<file path="src/rtl/pipeline_ctrl.sv">
// Pipeline stall/flush sequencer: SRAM wait FSM with timeout, branch flush, load-use stall.
// Optional performance counters are built only when PIPE_PERF_CNT_EN is defined.
module pipeline_ctrl #(
  parameter int unsigned WAIT_MAX = 15,
  parameter int unsigned CNT_W    = 16
) (
  input  logic             clk,
  input  logic             rst_n,
  input  logic             hazard,
  input  logic             branchTaken,
  input  logic             memReq,
  input  logic             memReady,
  output logic             freezePC,
  output logic             freezeIF,
  output logic             flushIF,
  output logic             flushID,
  output logic             freezeAll,
  output logic             memErr,
  output logic [1:0]       waitState,
  output logic [CNT_W-1:0] stallCount,
  output logic [CNT_W-1:0] flushCount
);

  localparam int unsigned WCNT_W = $clog2(WAIT_MAX + 1);

  typedef enum logic [1:0] {
    ST_RUN  = 2'd0,
    ST_WAIT = 2'd1,
    ST_ERR  = 2'd2
  } state_e;

  state_e              state_q, state_d;
  logic [WCNT_W-1:0]   wcnt_q, wcnt_d;
  logic                mem_err_q, mem_err_d;
  logic                freeze;

  // Wait FSM; a dropped memReq while waiting is treated as completion.
  always_comb begin
    state_d   = state_q;
    wcnt_d    = wcnt_q;
    mem_err_d = mem_err_q;
    freeze    = 1'b0;
    case (state_q)
      ST_RUN: begin
        if (memReq && !memReady) begin
          freeze  = 1'b1;
          state_d = ST_WAIT;
          wcnt_d  = WCNT_W'(1);
        end
      end
      ST_WAIT: begin
        if (!memReq || memReady) begin
          state_d = ST_RUN;
          wcnt_d  = '0;
        end else begin
          freeze = 1'b1;
          if (wcnt_q == WCNT_W'(WAIT_MAX)) begin
            state_d   = ST_ERR;
            mem_err_d = 1'b1;
          end else begin
            wcnt_d = wcnt_q + WCNT_W'(1);
          end
        end
      end
      ST_ERR: begin
        freeze = 1'b1;
      end
      default: begin
        state_d = ST_RUN;
      end
    endcase
  end

  always_ff @(posedge clk or negedge rst_n) begin
    if (!rst_n) begin
      state_q   <= ST_RUN;
      wcnt_q    <= '0;
      mem_err_q <= 1'b0;
    end else begin
      state_q   <= state_d;
      wcnt_q    <= wcnt_d;
      mem_err_q <= mem_err_d;
    end
  end

  // Mealy hazard arbitration: memory freeze > taken branch > load-use.
  always_comb begin
    freezeAll = 1'b0;
    freezePC  = 1'b0;
    freezeIF  = 1'b0;
    flushIF   = 1'b0;
    flushID   = 1'b0;
    if (rst_n) begin
      if (freeze) begin
        freezeAll = 1'b1;
        freezePC  = 1'b1;
        freezeIF  = 1'b1;
      end else if (branchTaken) begin
        flushIF = 1'b1;
        flushID = 1'b1;
      end else if (hazard) begin
        freezePC = 1'b1;
        freezeIF = 1'b1;
        flushID  = 1'b1;
      end
    end
  end

  assign memErr    = mem_err_q;
  assign waitState = state_q;

`ifdef PIPE_PERF_CNT_EN
  logic [CNT_W-1:0] stall_cnt_q, stall_cnt_d;
  logic [CNT_W-1:0] flush_cnt_q, flush_cnt_d;

  // Saturating counters; freezePC covers every freezeAll cycle as well.
  always_comb begin
    stall_cnt_d = stall_cnt_q;
    flush_cnt_d = flush_cnt_q;
    if (freezePC && (stall_cnt_q != '1)) stall_cnt_d = stall_cnt_q + CNT_W'(1);
    if (flushIF && (flush_cnt_q != '1)) flush_cnt_d = flush_cnt_q + CNT_W'(1);
  end

  always_ff @(posedge clk or negedge rst_n) begin
    if (!rst_n) begin
      stall_cnt_q <= '0;
      flush_cnt_q <= '0;
    end else begin
      stall_cnt_q <= stall_cnt_d;
      flush_cnt_q <= flush_cnt_d;
    end
  end

  assign stallCount = stall_cnt_q;
  assign flushCount = flush_cnt_q;
`else
  assign stallCount = '0;
  assign flushCount = '0;
`endif

endmodule
</file>
<file path="config.mk">
export PLATFORM = ihp-sg13g2
export DESIGN_NAME = pipeline_ctrl
export DESIGN_NICKNAME = d
export VERILOG_FILES = /design/src/rtl/pipeline_ctrl.sv
export SDC_FILE = /design/constraint.sdc
export NUM_CORES = 1
export LEC_CHECK = 0
export ABC_CLOCK_PERIOD_IN_PS = 1520
export BUFFER_PORTS_ARGS = -buffer_cell sg13g2_buf_2
export CAP_MARGIN = 20
export CORE_AREA = 18 18 81 84
export CTS_CLUSTER_SIZE = 7
export DETAILED_ROUTE_END_ITERATION = 8
export DIE_AREA = 0 0 99 102
export PLACE_DENSITY = 0.51
export SLEW_MARGIN = 20
export SYNTH_ARGS = -nofsm -noshare
export SYNTH_HDL_FRONTEND = slang
export SYNTH_SLANG_ARGS = --single-unit
</file>
<file path="constraint.sdc">
create_clock -name clk -period 1.52 [get_ports clk]
set_input_delay 0.228 -clock clk [delete_from_list [all_inputs] [get_ports clk]]
set_output_delay 0.228 -clock clk [all_outputs]
set_load 0.005 [all_outputs]
</file>
==> impl_metrics.csv, run 1 <==
group,metric,value,unit
outcome,status,"finished, final reports clean",
clock_network,max-clock-path-buffers,2,
timing,layout_worst_path_cycle_share,0.751,
critical_path,arrival,0.91,ns
placed_design,dp_hpwl,1.80,mm
finish,seq_area,343,sq um
power,p_per_area,319,nW/um^2
timing,timing.fmax,876,MHz
clock_network,cts.sinks,7,
power,p_comb_frac,0.078,
finish,area_growth,15.0,%
die,ios,46,
timing,final.setup_skew,0.00157,ns
die,die_x,99,um
global_route,grt_usage,0.0291,
critical_path,crit_chain,"inv_1 > nand2_2 > and2_1 > and3_1 > buf_2",
die,core-area,4010,sq um
clock_network,cts_tree,"done",
flow_run,maxCapViolCount,0,
timing,maxSlewHeadroom,0.916,
finish,diodes,0,
timing,drv_fanout,0,
finish,final_common_cell,"tielo",
timing,setup-violations-final,0,
clock_network,cts-resized-gates,0,
routing,drtPass1Iterations,4,
critical_path,endpoint_kind,"primary output",
die,start_util,0.238,
power,p_sw_frac,0.174,
placed_design,gp_congestion,0.601,
global_route,grt_overflow,0,
hold_path,hp-class,"flop to flop",
finish,final_core_util,0.274,
finish,final_cell_mix,"tielo (32), buf_2 (16), dfrbpq_1 (7), inv_1 (6), o21ai_1 (5)",
synth,ys_ff_latch,7,
critical_path,cp_num_buf_inv,2,
critical_path,worst_path_largest_cell_delay,0.25,ns
clock_network,cts_setup_buffers,0,
die,die_h,102,um
timing,hold_viol,0,
synth,seq_area_frac_synth,0.359,
global_route,antenna_found_initial,0,
routing,drtIter0Drc,13,
finish,fillers,287,
power,irDropWorstVdd,0.00108,V
synth,netlist_instances,81,
global_route,grt_pass1_vias,445,
routing,routed_wl,2.11,mm
global_route,grt_max_degree,8,
timing,min_period,1.14,ns
critical_path,crit_type,"flop to primary output",
synth,yosys_warnings,1,
power,seqPwrFrac,0.686,
critical_path,cp_slowest_cell,"dfrbpq_1",
global_route,grt_pass1_wl,3.10,mm
clock_network,clockRootBuffer,"buf_2",
synth,ys_types,21,
timing,setup-tns-final,0,ns
timing,tightest_slew,0.210,ns
power,clockPowerShare,0.236,
timing,slew_viol_final,0,
routing,drt-vias-per-instance,4.23,
die,dieArea,10100,sq um
synth,avgSynthCellArea,11.8,sq um
routing,wire_per_inst,21.8,um
routing,via_count,410,
critical_path,crit_family,"simple AND/OR/NAND/NOR gates",
critical_path,cp_max_fo,6,
timing,rsz0062_at_grt,"false",
routing,drcViolationCount,0,
synth,synth_area,954,sq um
die,rows,17,
clock_network,clk_latency,0.15,ns
finish,fin_nets,104,
routing,ant_nets,0,
clock_network,cts_buffers,3,
die,nWellTaps,0,
finish,multi_input_area,337,sq um
power,internal_power,0.000289,W
critical_path,start_kind,"flop",
clock_network,clk_pin_slew_worst_paths,0.05,ns
placed_design,port_buffers,13,
clock_network,cts-hold-fix-buffers,0,
finish,drive_above_1_share,0.206,
power,power.leakage,183,nW
critical_path,cp.required,1.29,ns
clock_network,htree_num_levels,1,
power,power_switching,0.0000609,W
==> cell usage after synthesis <==
cell,n,area (sq um)
a21o_1,2,25.4
a21oi_1,4,36.3
and2_1,2,18.1
and3_1,2,25.4
buf_1,33,240
dfrbpq_1,7,343
inv_1,5,27.2
nand2_1,3,21.8
nand2_2,3,32.7
nand2b_1,2,18.1
nand3_1,1,9.07
nand4_1,1,10.9
nor2_1,3,21.8
nor2b_1,1,9.07
nor2b_2,1,12.7
nor3_1,2,18.1
nor4_1,1,10.9
o21ai_1,5,45.4
or2_1,1,9.07
or3_1,1,12.7
tielo,1,7.26
==> stage by stage <==
step / cells / cell area [sq um] / hold slack, ns / total power [W] / worst slack [ns]
after floorplan: 112 / 1180 / 0.267 / 0.000272 / 0.575
after global placement: 93 / 1070 / 0.275 / 0.000267 / 0.461
after detailed placement: 93 / 1070 / 0.275 / 0.000267 / 0.451
after CTS: 97 / 1100 / 0.290 / 0.000349 / 0.370
after global routing: 97 / 1100 / 0.302 / 0.000367 / 0.298
final: 97 / 1100 / 0.287 / 0.000350 / 0.379
==> registers in the layout (all words and copies together), names as in the netlist <==
name       flops
wcnt_q         4
waitState      2
memErr         1
==> metal layers <==
layer	vias up	share of wire	wire length, um	track usage
Metal5	-	0	0	0
Metal4	0	0.012	25	0
Metal3	8	0.50	1070	0.0557
Metal2	167	0.48	1020	0.0606
Metal1	235	-	-	-
==> worst min-delay path, cell delays in order (launching register included) <==
cell      delay [ns]
dfrbpq_1        0.18
inv_1           0.03
o21ai_1         0.04
==> power groups by stage <==
stage / Sequential, W / Clock (W) / Combinational (W)
global placement: 0.000244 / 0 / 0.0000232
finish: 0.000240 / 0.0000826 / 0.0000273
detailed placement: 0.000244 / 0 / 0.0000235
global route: 0.000240 / 0.0000954 / 0.0000321
floorplan: 0.000244 / 0 / 0.0000282
CTS: 0.000240 / 0.0000853 / 0.0000236
==> final cells by class <==
class                   instances  area share
tie cells                      32       0.212
clock buffers                   3      0.0248
inverters                       5      0.0248
multi-input cells              35       0.307
flip-flops and latches          7       0.312
repair buffers                 14       0.114
clock inverters                 1     0.00496
==> cell families after synthesis <==
| logic type | after synthesis | synth area share |
|---|---|---|
| flops | 7 | 0.359 |
| simple gates | 24 | 0.241 |
| buf+inv | 38 | 0.279 |
| other cells | 1 | 0.00760 |
| compound gates | 11 | 0.112 |
==> worst paths after layout <==
| check | start | endpoint | slack, ns | depth (start not counted) |
|---|---|---|---|---|
| max | waitState[1] | flushIF | 0.38 | 5 |
| min | memErr | memErr | 0.29 | 2 |
| max reg2reg | wcnt_q[1] | waitState[1] | 0.69 | 4 |
| max in group asynchronous | rst_n | wcnt_q[2] | 0.99 | 2 |
| min in group asynchronous | rst_n | wcnt_q[0] | 0.51 | 2 |
| min reg2reg | memErr | memErr | 0.29 | 2 |
(Power assumes the default switching activity.)
==> inputs of run 2 (changes only) <==
--- a/config.mk
+++ b/config.mk
@@ -5,14 +5,14 @@
 export SDC_FILE = /design/constraint.sdc
 export NUM_CORES = 1
 export LEC_CHECK = 0
-export ABC_CLOCK_PERIOD_IN_PS = 1520
+export ABC_CLOCK_PERIOD_IN_PS = 1040
 export BUFFER_PORTS_ARGS = -buffer_cell sg13g2_buf_2
 export CAP_MARGIN = 20
 export CORE_AREA = 18 18 81 84
 export CTS_CLUSTER_SIZE = 7
 export DETAILED_ROUTE_END_ITERATION = 8
 export DIE_AREA = 0 0 99 102
-export PLACE_DENSITY = 0.51
+export PLACE_DENSITY = 0.53
 export SLEW_MARGIN = 20
 export SYNTH_ARGS = -nofsm -noshare
 export SYNTH_HDL_FRONTEND = slang
==> constraint.sdc (replaced) <==
create_clock -name clk -period 1.04 [get_ports clk]
set_input_delay 0.156 -clock clk [delete_from_list [all_inputs] [get_ports clk]]
set_output_delay 0.156 -clock clk [all_outputs]
set_load 0.005 [all_outputs]
==> run 2 against run 1 <==
Combinational power rose by 49%. Via count up 1.5%. Worst hold slack worse by 0.038 ns. Setup slack worse by 0.28 ns. Largest power group unchanged. Sequential share of layout area decreased by 1.1 points. Cell count is 5.2% higher. First-iteration DRC count grew to 3.2 times the previous value. Sequential cell count is the same. Die area unchanged. Sequential power is 47% higher. Clock-buffer cell count stayed put. Utilization grew 1.1 points.
==> impl_metrics.csv, run 2 (same netlist as run 1, synthesis figures left out) <==
group,metric,value,unit
die,die_h,102,um
routing,wire_per_inst,20.9,um
placed_design,port_buffers,13,
placed_design,place_area,1070,sq um
timing,hold_viol,0,
placed_design,dp_cells,94,
routing,routed_wl,2.14,mm
power,clockPowerShare,0.240,
hold_path,hp-class,"input pin to flop",
finish,fillers,292,
die,nWellTaps,0,
timing,layout_worst_path_cycle_share,0.907,
power,internal_power,0.000423,W
die,dieArea,10100,sq um
clock_network,clk_pin_slew_worst_paths,0.05,ns
finish,final_common_cell,"tielo",
finish,drive_above_1_share,0.225,
die,core-area,4010,sq um
finish,top_register,"wcnt_q",
timing,min_period,0.944,ns
die,die_x,99,um
timing,setup-tns-final,0,ns
power,seqPwrFrac,0.681,
finish,largest_reg_flops,4,
finish,fin_nets,109,
die,ios,46,
power,p_comb_frac,0.079,
timing,drv_fanout,0,
critical_path,worst_path_largest_cell_delay,0.20,ns
placed_design,gp_congestion,0.577,
global_route,grt_pass1_vias,428,
clock_network,htree_num_levels,1,
finish,area_growth,19.8,%
critical_path,start_kind,"flop",
critical_path,crit_chain,"inv_1 > nand2_2 > and2_2 > and3_1 > buf_2",
global_route,grt_usage,0.0301,
finish,postLayoutCellArea,1140,sq um
global_route,grt_max_degree,8,
clock_network,cts-hold-fix-buffers,0,
flow_run,maxCapViolCount,0,
critical_path,cp_slowest_cell,"dfrbpq_2",
critical_path,arrival,0.79,ns
critical_path,cp_max_fo,4,
routing,drt-vias-per-instance,4.08,
routing,drcViolationCount,0,
timing,maxSlewHeadroom,0.923,
critical_path,cp.required,0.88,ns
timing,slew_viol_final,0,
placed_design,dp_hpwl,1.83,mm
critical_path,endpoint_kind,"primary output",
clock_network,max-clock-path-buffers,2,
clock_network,clk_latency,0.15,ns
clock_network,cts_buffers,3,
global_route,grt_overflow,0,
power,power_switching,0.0000926,W
power,irDropWorstVdd,0.00156,V
clock_network,clockRootBuffer,"buf_2",
global_route,grt_pass1_wl,3.08,mm
timing,tightest_slew,0.193,ns
power,power.leakage,179,nW
finish,diodes,0,
timing,rsz0062_at_grt,"false",
finish,stdcell_count,102,
die,start_util,0.238,
routing,ant_nets,0,
outcome,status,"finished, final reports clean",
timing,final.setup_skew,0.00200,ns
power,p_sw_frac,0.179,
routing,via_count,416,
die,rows,17,
timing,setup-violations-final,0,
clock_network,cts_tree,"done",
routing,drtPass1Iterations,2,
timing,timing.fmax,1060,MHz
finish,final_cell_mix,"tielo (32), buf_2 (16), inv_1 (6), dfrbpq_1 (6), buf_1 (6)",
critical_path,crit_type,"flop to primary output",
power,p_per_area,451,nW/um^2
routing,drtIter0Drc,41,
global_route,antenna_found_initial,0,
clock_network,cts.sinks,7,
-- run 2: path summary, 6_finish.rpt --
path                               from      endpoint  depth (start not counted)  slack, ns
max                        waitState[1]       flushIF                          5        0.1
min                            memReady     wcnt_q[3]                          4       0.25
max reg2reg                   wcnt_q[0]  waitState[1]                          4       0.23
min reg2reg                      memErr        memErr                          2       0.29
min in group asynchronous         rst_n  waitState[1]                          2       0.42
max in group asynchronous         rst_n     wcnt_q[1]                          2       0.60
-- run 2: layout make-up --
cell class | count | area (sq um) | area share
inverters | 5 | 27.2 | 0.0238
clock inverters | 1 | 5.44 | 0.00476
repair buffers | 19 | 161 | 0.141
tie cells | 32 | 232 | 0.203
flip-flops and latches | 7 | 345 | 0.302
clock buffers | 3 | 27.2 | 0.0238
multi-input cells | 35 | 345 | 0.302
-- run 2: stage by stage --
stage | util | setup slack, ns | power [W] | hold WS [ns]
3_5_place_dp | 0.267 | 0.0875 | 0.000391 | 0.278
4_1_cts | 0.277 | 0.00959 | 0.000515 | 0.221
6_report | 0.285 | 0.0963 | 0.000516 | 0.249
5_1_grt | 0.285 | 0.00820 | 0.000544 | 0.262
2_1_floorplan | - | 0.239 | 0.000397 | 0.253
3_3_place_gp | 0.267 | 0.131 | 0.000390 | 0.278
-- run 2: power by group through the flow --
stage	sequential (W)	combinational [W]	clock, W
after floorplan	0.000356	0.0000412	0
after global placement	0.000356	0.0000338	0
after detailed placement	0.000356	0.0000346	0
after CTS	0.000351	0.0000352	0.000128
after global routing	0.000351	0.0000482	0.000145
final	0.000352	0.0000406	0.000124
-- run 2: timing repair --
item / CTS / global route
resized for setup: 2 / 1
setup buffers: 0 / 4
setup endpoints to repair: 4 / 5
-- run 2: metal layers --
metal	global-route usage	routed length (um)	share of wire	up-vias
Metal3	0.0550	1070	0.50	9
Metal4	0	13	0.0061	0
Metal1	-	-	-	241
Metal5	0	0	0	-
Metal2	0.0663	1060	0.49	166
-- run 2: critical path: cells and delay by family, from the launching register on --
kind	cells	cell delay [ns]
flip-flops	1	0.20
AND/OR/NAND/NOR	3	0.31
buffers and inverters	2	0.14
==> inputs of run 3 (changes only) <==
==> config.mk (replaced) <==
export PLATFORM = ihp-sg13g2
export DESIGN_NAME = pipeline_ctrl
export DESIGN_NICKNAME = d
export VERILOG_FILES = /design/src/rtl/pipeline_ctrl.sv
export SDC_FILE = /design/constraint.sdc
export NUM_CORES = 1
export LEC_CHECK = 0
export ABC_CLOCK_PERIOD_IN_PS = 1050
export BUFFER_PORTS_ARGS = -buffer_cell sg13g2_buf_2
export CAP_MARGIN = 20
export CORE_AREA = 22 22 85 88
export CTS_CLUSTER_SIZE = 7
export DETAILED_ROUTE_END_ITERATION = 8
export DIE_AREA = 0 0 107 110
export PLACE_DENSITY = 0.51
export SLEW_MARGIN = 20
export SYNTH_ARGS = -nofsm -noshare
export SYNTH_HDL_FRONTEND = slang
export SYNTH_SLANG_ARGS = --single-unit
==> constraint.sdc (replaced) <==
create_clock -name clk -period 1.05 [get_ports clk]
set_input_delay 0.1575 -clock clk [delete_from_list [all_inputs] [get_ports clk]]
set_output_delay 0.1575 -clock clk [all_outputs]
set_load 0.005 [all_outputs]
==> run 3 against run 2 <==
Sequential power shrank 1%. Sequential cell count is the same. Clock skew shrank 0.0011 ns. Die area grew 17%. Sequential share of layout area grew 0.50 points. Non-clock buffer count shrank 2. Largest power group unchanged. Total power shrank 1.2%. Clock-buffer cell count is the same. Wire length grew 12%. Final area shrank 1.1%. Via count grew 2.2%. Register-to-register slack lost 0.02 ns.
==> impl_metrics.csv, run 3 (same netlist as run 1, synthesis figures left out) <==
group,metric,value,unit
die,start_util,0.236,
routing,ant_nets,0,
die,die_x,107,um
global_route,grt_pass1_wl,3.43,mm
critical_path,cp_num_buf_inv,2,
power,p_total,0.000510,W
timing,setup-violations-final,0,
power,power.leakage,183,nW
finish,diodes,0,
hold_path,holdCritStartpoint,"memReady",
clock_network,cts-hold-fix-buffers,0,
hold_path,holdPathEnd,"wcnt_q[3]",
critical_path,cp.required,0.89,ns
timing,rsz0062_at_grt,"false",
placed_design,gp_congestion,0.593,
routing,wl_metal4,0,um
finish,top_register,"wcnt_q",
critical_path,reg2reg_to,"memErr",
timing,maxSlewHeadroom,0.915,
global_route,antenna_found_initial,0,
finish,fillers,292,
clock_network,clockRootBuffer,"buf_2",
critical_path,start_kind,"flop",
routing,drt-vias-per-instance,4.25,
global_route,grt_overflow,0,
routing,wirelength_metal2,1.18,mm
routing,via_count,425,
timing,final.setup_skew,0.000929,ns
finish,area_growth,18.4,%
clock_network,cts_buffers,3,
routing,drtIter0Drc,25,
critical_path,worstRegToRegCells,4,
flow_run,maxCapViolCount,0,
hold_path,hp-class,"input pin to flop",
timing,min_period,0.985,ns
power,p_per_area,451,nW/um^2
finish,final_cell_mix,"tielo (32), buf_2 (16), inv_1 (6), o21ai_1 (5), dfrbpq_1 (5)",
global_route,grt_max_degree,8,
timing,layout_worst_path_cycle_share,0.938,
finish,fin_nets,107,
hold_path,worstHoldPathCells,4,
critical_path,r2r_slack,0.21,ns
clock_network,cts_tree,"done",
timing,hold_viol,0,
timing,drv_fanout,0,
global_route,grt_usage,0.0293,
critical_path,crit_family,"simple AND/OR/NAND/NOR gates",
critical_path,arrival,0.83,ns
global_route,grt_pass1_vias,475,
routing,wl_metal3,1.22,mm
timing,slew_viol_final,0,
routing,highest_layer,"Metal3",
critical_path,cp_slowest_cell,"dfrbpq_2",
routing,drtPass1Iterations,3,
outcome,status,"finished, final reports clean",
critical_path,endpoint_kind,"primary output",
timing,tightest_slew,0.212,ns
timing,hold_ws,0.260,ns
die,die_h,110,um
clock_network,clk_latency,0.15,ns
finish,final_common_cell,"tielo",
routing,routed_wl,2.39,mm
power,irDropWorstVdd,0.00415,V
die,dieArea,11800,sq um
critical_path,worst_path_largest_cell_delay,0.22,ns
clock_network,htree_num_levels,1,
routing,wire_per_inst,23.9,um
finish,largest_reg_flops,4,
die,ios,46,
finish,drive_above_1_share,0.240,
critical_path,crit_chain,"inv_1 > nand2_2 > and2_2 > and3_1 > buf_2",
clock_network,cts.sinks,7,
die,nWellTaps,0,
timing,setup-tns-final,0,ns
critical_path,cp_max_fo,6,
critical_path,rr_startpoint,"wcnt_q[0]",
placed_design,dp_hpwl,2.05,mm
clock_network,clk_pin_slew_worst_paths,0.05,ns
die,core-area,4040,sq um
critical_path,crit_type,"flop to primary output",
timing,timing.fmax,1020,MHz
clock_network,max-clock-path-buffers,2,
routing,drcViolationCount,0,
die,rows,17,
placed_design,port_buffers,13,
[run 3: layer usage]
| layer | GRT usage | vias up |
|---|---|---|
| Metal5 | 0 | - |
| Metal4 | 0 | 0 |
| Metal3 | 0.0545 | 0 |
| Metal2 | 0.0633 | 186 |
| Metal1 | - | 239 |
[run 3: what timing repair did]
item,CTS,global route
pin swaps,0,0
endpoints found under the setup margin,3,4
resized for setup,1,3
setup buffers,0,3
[run 3: worst max-delay path by stage]
| stage | start | to | slack [ns] | cells past startpoint |
|---|---|---|---|---|
| global placement | memReq | freezeIF | 0.14 | 6 |
| global route | waitState[1] | flushIF | 0.007 | 5 |
| CTS | waitState[0] | flushID | 0.02 | 4 |
| finish | waitState[1] | flushIF | 0.07 | 5 |
| floorplan | memReq | freezePC | 0.25 | 5 |
| detailed placement | memReq | freezePC | 0.12 | 6 |
[run 3: tightest hold or removal path, stage by stage]
cell and delay, ns:
buf_2 0.06, nor2b_2 0.04, nand2_2 0.06, o21ai_1 0.06
[run 3: layout make-up]
type | count | area (sq um) | share of cell area
repair buffers | 17 | 147 | 0.130
tie cells | 32 | 232 | 0.205
multi-input cells | 35 | 345 | 0.305
inverters | 5 | 27.2 | 0.0241
clock inverters | 1 | 5.44 | 0.00482
clock buffers | 3 | 27.2 | 0.0241
flip-flops and latches | 7 | 347 | 0.307
[run 3: through the flow]
step / setup WS (ns) / util / std cells / instance area (sq um)
2_1_floorplan: 0.246 / - / 112 / 1180
3_3_place_gp: 0.136 / 0.264 / 93 / 1070
3_5_place_dp: 0.117 / 0.264 / 93 / 1070
4_1_cts: 0.0210 / 0.272 / 97 / 1100
5_1_grt: 0.00705 / 0.280 / 100 / 1130
6_report: 0.0655 / 0.280 / 100 / 1130
[run 3: power breakdown]
group | internal (W) | switching, W
clock network | 0.0000592 | 0.0000605
logic | 0.0000117 | 0.0000297
registers | 0.000348 | 0
total | 0.000419 | 0.0000903
